<file path="config.mk">
export PLATFORM = asap7
export DESIGN_NAME = ps2_rx_fifo
export DESIGN_NICKNAME = d
export VERILOG_FILES = /design/src/rtl/ps2_rx_fifo.sv
export SDC_FILE = /design/constraint.sdc
export NUM_CORES = 1
export LEC_CHECK = 0
export ABC_AREA = 1
export BUFFER_PORTS_ARGS = -buffer_cell BUFx2_ASAP7_75t_R
export CORE_MARGIN = 1
export CORE_UTILIZATION = 40
export CORNER = WC
export DETAILED_ROUTE_END_ITERATION = 16
export SYNTH_ARGS = -nofsm -noshare
export SYNTH_HDL_FRONTEND = slang
export SYNTH_SLANG_ARGS = --single-unit
</file>
<file path="constraint.sdc">
# times in ps, capacitances in fF
create_clock -name clk -period 480 [get_ports clk]
set_clock_uncertainty 10 [all_clocks]
set_input_delay 48 -clock clk [delete_from_list [all_inputs] [get_ports clk]]
set_output_delay 48 -clock clk [all_outputs]
set_load 1 [all_outputs]
</file>
<file path="src/rtl/ps2_rx_fifo.sv">
// ps2_rx_fifo: PS/2 device-to-host receiver with glitch filter, parity/stop/timeout checks and FWFT FIFO.
module ps2_rx_fifo #(
  parameter int FILT_LEN   = 8,
  parameter int FIFO_DEPTH = 4,
  parameter int TIMEOUT    = 5000
) (
  input  logic                                clk,
  input  logic                                rst,
  input  logic                                ps2_c,
  input  logic                                ps2_d,
  input  logic                                tx_idle,
  input  logic                                rd_en,
  input  logic                                clr_ovf,
  output logic [7:0]                          dout,
  output logic                                empty,
  output logic                                full,
  output logic [$clog2(FIFO_DEPTH+1)-1:0]     count,
  output logic                                rx_done,
  output logic                                parity_err,
  output logic                                frame_err,
  output logic                                overflow
);
  localparam int AW = $clog2(FIFO_DEPTH);
  localparam int CW = $clog2(FIFO_DEPTH+1);
  localparam int TW = $clog2(TIMEOUT+1);
  localparam logic [1:0] IDLE = 2'd0, DATA = 2'd1, PARITY = 2'd2, STOP = 2'd3;
  logic [1:0] cs_q, ds_q;
  logic [FILT_LEN-1:0] filt_q;
  logic fclk_q, fall_q, all0, all1, d;
  logic [1:0] st_q, st_d;
  logic [2:0] bc_q, bc_d;
  logic [7:0] sh_q, sh_d;
  logic par_q, par_d;
  logic [TW-1:0] to_q, to_d;
  logic [7:0] mem [FIFO_DEPTH];
  logic [AW-1:0] wp_q, rp_q;
  logic [CW-1:0] cnt_q;
  logic done_q, perr_q, ferr_q, ovf_q;
  logic push, pop, perr_d, ferr_d, ovf_set;
  assign d     = ds_q[1];
  assign all0  = filt_q == '0;
  assign all1  = &filt_q;
  assign empty = cnt_q == '0;
  assign full  = cnt_q == CW'(FIFO_DEPTH);
  assign count = cnt_q;
  assign dout  = empty ? 8'h00 : mem[rp_q];
  assign pop   = rd_en && !empty;
  assign rx_done    = done_q;
  assign parity_err = perr_q;
  assign frame_err  = ferr_q;
  assign overflow   = ovf_q;
  always_comb begin
    st_d = st_q;
    bc_d = bc_q;
    sh_d = sh_q;
    par_d = par_q;
    push = 1'b0;
    perr_d = 1'b0;
    ferr_d = 1'b0;
    ovf_set = 1'b0;
    to_d = (st_q == IDLE || fall_q) ? '0 : to_q + 1'b1;
    if (st_q != IDLE && !tx_idle) st_d = IDLE;
    else if (st_q != IDLE && !fall_q && to_q == TW'(TIMEOUT-1)) begin
      st_d = IDLE;
      ferr_d = 1'b1;
    end else if (fall_q)
      case (st_q)
        IDLE: if (!d && tx_idle) begin
          st_d = DATA;
          bc_d = 3'd0;
          sh_d = 8'h00;
        end
        DATA: begin
          sh_d = {d, sh_q[7:1]};
          bc_d = bc_q + 3'd1;
          st_d = bc_q == 3'd7 ? PARITY : DATA;
        end
        PARITY: begin
          par_d = d;
          st_d = STOP;
        end
        default: begin
          st_d = IDLE;
          // odd parity: data plus parity bit must carry an odd number of ones
          if (!d) ferr_d = 1'b1;
          else if (!(^{sh_q, par_q})) perr_d = 1'b1;
          else if (full && !pop) ovf_set = 1'b1;
          else push = 1'b1;
        end
      endcase
  end
  always_ff @(posedge clk) begin
    if (!rst) begin
      cs_q <= 2'b11;
      ds_q <= 2'b11;
      filt_q <= '1;
      fclk_q <= 1'b1;
      fall_q <= 1'b0;
      st_q <= IDLE;
      bc_q <= 3'd0;
      sh_q <= 8'h00;
      par_q <= 1'b0;
      to_q <= '0;
      wp_q <= '0;
      rp_q <= '0;
      cnt_q <= '0;
      done_q <= 1'b0;
      perr_q <= 1'b0;
      ferr_q <= 1'b0;
      ovf_q <= 1'b0;
    end else begin
      cs_q <= {cs_q[0], ps2_c};
      ds_q <= {ds_q[0], ps2_d};
      filt_q <= {filt_q[FILT_LEN-2:0], cs_q[1]};
      fclk_q <= all0 ? 1'b0 : all1 ? 1'b1 : fclk_q;
      fall_q <= fclk_q && all0;
      st_q <= st_d;
      bc_q <= bc_d;
      sh_q <= sh_d;
      par_q <= par_d;
      to_q <= to_d;
      wp_q <= wp_q + AW'(push);
      rp_q <= rp_q + AW'(pop);
      cnt_q <= cnt_q + CW'(push) - CW'(pop);
      done_q <= push;
      perr_q <= perr_d;
      ferr_q <= ferr_d;
      ovf_q <= ovf_set || (ovf_q && !clr_ovf);
    end
  end
  always_ff @(posedge clk) if (push) mem[wp_q] <= sh_q;
endmodule
</file>
### After elaboration in Yosys (flattened, before gate mapping)

Memory sizes are Yosys's and may differ from the RTL's. A register that Yosys moved wholly into a read port is not among the register bits.
Cells that the tools add are included.

* $add $sub $neg: 6
* equal/unequal tests: 6
* muxes and demuxes: 32
* reductions and logical operators: 32
* bitwise logic cells: 5

Operators by type and width (number)
* two-way mux 1 bit: 23
* two-way mux 8 bit: 2
* one-hot mux 8 bit (2 select lines): 1
* adder 13 x 1 -> 13 bit, second input constant: 1
* == test 13 bit, second input constant: 1
* XOR reduction 9 bit: 1
* logical AND 1 bit: 8
* logical NOT 8 bit: 1
* AND reduction 8 bit: 1
* OR reduction 8 bit: 1
* == test 3 bit, second input constant: 2
* logical NOT 1 bit: 6
* two-way mux 2 bit: 3
* one-hot mux 2 bit (3 select lines): 1
* one-hot mux 3 bit (2 select lines): 1
* nonzero test 2 bit: 3
* OR reduction 3 bit: 2
* inverter 1 bit: 5
* AND reduction 5 bit: 1
* adder 2 x 1 -> 2 bit: 2
* AND reduction 4 bit: 1
* OR reduction 2 bit: 2
* adder 3 x 1 -> 3 bit: 1
* adder 3 x 1 -> 3 bit, second input constant: 1
* other kinds (9): 10

* logic and storage cells: 99
* memories: 1
* flip-flop bits (word level): 52
* RAM bits: 32
* output and inout port bits: 17

Memory list
* mem: words 4, bits a word 8, rd ports 1, clocked after Yosys merged registers in 1, wr ports 1, line 35 `logic [7:0] mem [FIFO_DEPTH];`

### Logic depth before layout (Yosys ltp)

* depth after elaboration: 14
* depth in mapped cells: 12
* mapped depth without buffers: 12

### Least setup slack after synthesis

OpenSTA, ideal clock, no wires.

* path kind: register to register
* start: register cnt_q[1] (netlist: count[1])
* end: register cnt_q[1] (netlist: count[1])
* required time: 440.1 ps
* data arrival time: 505.5 ps
* setup time: 29.9 ps
* stages on the path, launching flop included: 9
* path slack: -65.3 ps
* path buffers: 0
* path through: DFFHQNx1 -> NAND2x1 -> NOR2x1 -> NOR2x1 -> INVx1 -> AOI21x1 -> OA21x2 -> FAx1 -> NOR2x1

* cells in the longest elaborated chain, start to end: 14
* elaborated cells between the ends (all ways): 15

Ends and longest elaborated chain
* from (decl): line 37 `logic [CW-1:0] cnt_q;`
* from (signal assigned): line 124 `cnt_q <= cnt_q + CW'(push) - CW'(pop);`
* logical NOT 3 bit (*): line 43 `assign empty = cnt_q == '0;`
* named net empty: line 15 `output logic empty,`
* logical NOT 1 bit (*): line 47 `assign pop = rd_en && !empty;`
* logical AND 1 bit (*): line 47
* logical NOT 1 bit: line 87 `else if (full && !pop) ovf_set = 1'b1;`
* logical AND 1 bit: line 87
* two-way mux 1 bit: line 87
* two-way mux 1 bit: line 86 `else if (!(^{sh_q, par_q})) perr_d = 1'b1;`
* two-way mux 1 bit: line 85 `if (!d) ferr_d = 1'b1;`
* two-way mux 1 bit: line 67 `case (st_q)`
* two-way mux 1 bit: line 66 `end else if (fall_q)`
* two-way mux 1 bit: line 63 `else if (st_q != IDLE && !fall_q && to_q == TW'(TIMEOUT-1)) begin`
* two-way mux 1 bit: line 62 `if (st_q != IDLE && !tx_idle) st_d = IDLE;`
* adder 3 x 1 -> 3 bit: line 124
* subtractor 3 x 1 -> 3 bit (*): line 124

The timed path passes the listed nets; every way through them passes the cells marked *.
A chain may end at the register's enable or synchronous reset.

### Worst setup path after layout

* start: register sh_q[2]
* end: register cnt_q[1] (netlist: count[1])

* cells in the longest elaborated chain, start to end: 9

Ends and longest elaborated chain
* from (decl): line 32 `logic [7:0] sh_q, sh_d;`
* from (signal assigned): line 101 `sh_q <= 8'h00;`
* from (signal assigned): line 119 `sh_q <= sh_d;`
* XOR reduction 9 bit: line 86
* two-way mux 1 bit: line 86
* two-way mux 1 bit: line 85
* two-way mux 1 bit: line 67
* two-way mux 1 bit: line 66
* two-way mux 1 bit: line 63
* two-way mux 1 bit: line 62
* adder 3 x 1 -> 3 bit: line 124
* subtractor 3 x 1 -> 3 bit: line 124

No other way between the ends.

==> reports/metrics.yaml <==
status: "finished, violations left"
violations: "negative setup slack"
htreeDepth: 3
slew_headroom_pct: 43.71
final_cell_mix: "84 x DFFHQNx1, 82 x INVx1, 80 x BUFx2, 72 x OAI21x1, 46 x AO21x1"
track_usage_pct: 6.648
dr.pass1.iters: 3
syn_area_per_cell_um2: 0.1259
rows: 46
leakage_nw: 979.5
swShare_pct: 27.15
fmax_mhz: 2004
powerDensity_nw_per_um2: 5402
synth_area_um2: 62.81
routed.top_layer: "M5"
critical_path.max_fanout: 4
grt_pass1_vias: 3922
wl_m2_um: 470
grt_pass1_wl_mm: 1.813
dpl.hpwl_um: 800.4
cts_buffers: 9
dpl-instance-area_um2: 68.74
wl_m4_um: 60
cts.reportedPaths.clkPinSlew_ps: 39
die_width_um: 14.53
seqPwrFrac_pct: 43.7
final_area_um2: 72.78
vias: 4105
max-cap-violations: 0
wl_m3_um: 527
finalCritPeriodShare_pct: 103.9
wirelength_mm: 1.080
grt_setup_unrepaired: "yes"
fin_setup_tns_ps: -301.4
drt_iter0_drc: 70
final_core_utilization_pct: 46.98
final_hold_viol_count: 0
drv_slew: 0
worstSetupStartpointType: "register"
cts_tree: "done"
period_needed_ps: 498.9
synth-seq-cells: 84
tightestPinTransition_ps: 180.1
ys_warn_count: 1
hold-worst-slack_ps: 11.49
die_area_um2: 211.2
clockBufferDepth: 2
cp-end-kind: "register"
routed_via_density: 6.136
core_um2: 154.9
p_switching_mw: 0.1067
required_ps: 543
drc_errors: 0
gp_congestion: 0.5332
io_pins: 24
syn_inst: 499
antennaDiodeCount: 0
setup_violations: 36
clockRootBuffer: "BUFx4"
drt-wirelength-per-cell_um: 1.614
p_total_mw: 0.3931
syn_to_final_growth_pct: 15.88
chipHeight_um: 14.53
hp-class: "primary input to register"
peakVddDrop_uv: 1940
syn-num-nets: 507
drive_above_1_share_pct: 28.94
setup_slack_ps: -18.90
initial_core_util_pct: 40.54
clock_latency_ps: 96
grt_max_degree: 23
nFillCells: 778
cts_sinks: 84
nets: 580
drtAntennaViolNets: 0
layout_commonest_cell: "DFFHQNx1"
internal-power_mw: 0.2854
grt_overflow: 0
synth_cell_types: 32
crit_arrival_ps: 562
comb_power_share_pct: 20.6
pwr-share-clk_pct: 35.6
io_buffers: 23
ys_seq_area_share_pct: 39.00
crit_type: "register to register"
-- critical path, stage by stage (launching register included) --
cell and delay [ps]:
DFFHQNx1 104, XOR2x2 72, XOR2x2 48, NAND2x1 23, AOI21x1 22, NOR2x2 27
NOR3x1 23, OA21x2 44, FAx1 81, NOR2x1 22
-- synthesized netlist by cell type (all sizes together) --
library cell	n	area share, %
INV	87	6.1
NAND2	44	6.4
AND4	2	0.32
BUF	30	4.6
NOR2	26	3.8
OR3	4	0.56
AND2	12	1.7
OA21	7	1.1
NOR3	4	1.0
XNOR2	2	0.51
DFFHQN	84	39
AO21	46	6.4
OAI21	72	13
AOI21	19	3.5
NAND3	9	2.3
OR5	1	0.19
XOR2	10	2.6
AO32	1	0.19
OR2	4	0.56
OA211	7	1.3
AND3	21	2.9
AO22	4	0.84
AND5	1	0.19
FA	1	0.32
OR4	1	0.16
-- sequential cells by signal, summed over array words and instances, names as in the netlist, 2 cells and up --
signal / flops
bc_q: 3
count: 3
cs_q: 2
ds_q: 2
filt_q: 8
mem: 32
rp_q: 2
sh_q: 8
st_q: 2
to_q: 13
wp_q: 2
-- path summary, 6_finish.rpt --
| path | from | end | slack (ps) | cells after the start |
|---|---|---|---|---|
| worst max-delay path | sh_q[2] | count[1] | -19 | 9 |
| worst min-delay path | rst | bc_q[2] | 11 | 3 |
| worst max register to register | sh_q[2] | count[1] | -19 | 9 |
| worst min register to register | cs_q[1] | filt_q[0] | 58 | 1 |
-- per-layer routing --
metal  track usage (%)  vias up
M1                   -     1746
M2               15.76     2224
M3               12.77      114
M4               1.671       21
M5               2.193        0
M6                   0        0
M7                   0        -
-- cell type report --
type                       instances  area, um^2  share of cell area (%)
inverter                          87       3.878                   5.329
timing repair buffer              92       7.246                   9.956
multi-input combinational        298       31.89                   43.81
clock inverter                     2      0.1750                  0.2404
tap                               92       2.683                   3.686
sequential                        84       24.49                   33.65
clock buffer                      14       2.420                   3.325
-- metrics by stage --
| stage | setup WS [ps] | cells |
|---|---|---|
| floorplan | -28.66 | 499 |
| global placement | -28.59 | 639 |
| detailed placement | -36.48 | 639 |
| CTS | -21.50 | 667 |
| global route | -37.79 | 669 |
| finish | -18.90 | 669 |
-- power groups by stage --
stage / clock network, mW / registers (mW) / logic, mW
after floorplan: 0 / 0.180 / 0.0588
after global placement: 0 / 0.179 / 0.0814
after detailed placement: 0 / 0.179 / 0.0817
after CTS: 0.142 / 0.172 / 0.0822
after global routing: 0.147 / 0.172 / 0.0861
final: 0.140 / 0.172 / 0.0811
-- cell families after synthesis --
logic type               Yosys count  synth area share (%)
flip-flops                        84                 39.00
buffers and inverters            117                 10.75
AND/OR/NAND/NOR                  129                 20.10
AO/OA/AOI/OAI                    156                 26.76
adder cells (fa/ha/maj)            1                0.3250
XOR/XNOR                          12                 3.064
-- timing repair --
item                                    4_1_cts  5_1_grt
cloned                                        1        0
setup buffers                                 4        2
pin swaps                                     6        3
endpoints found under the setup margin       36       45
hold buffers                                  7        0
hold endpoints to repair                      5        0
gates resized for setup                      13        3
Power figures use the tool's default switching activity.
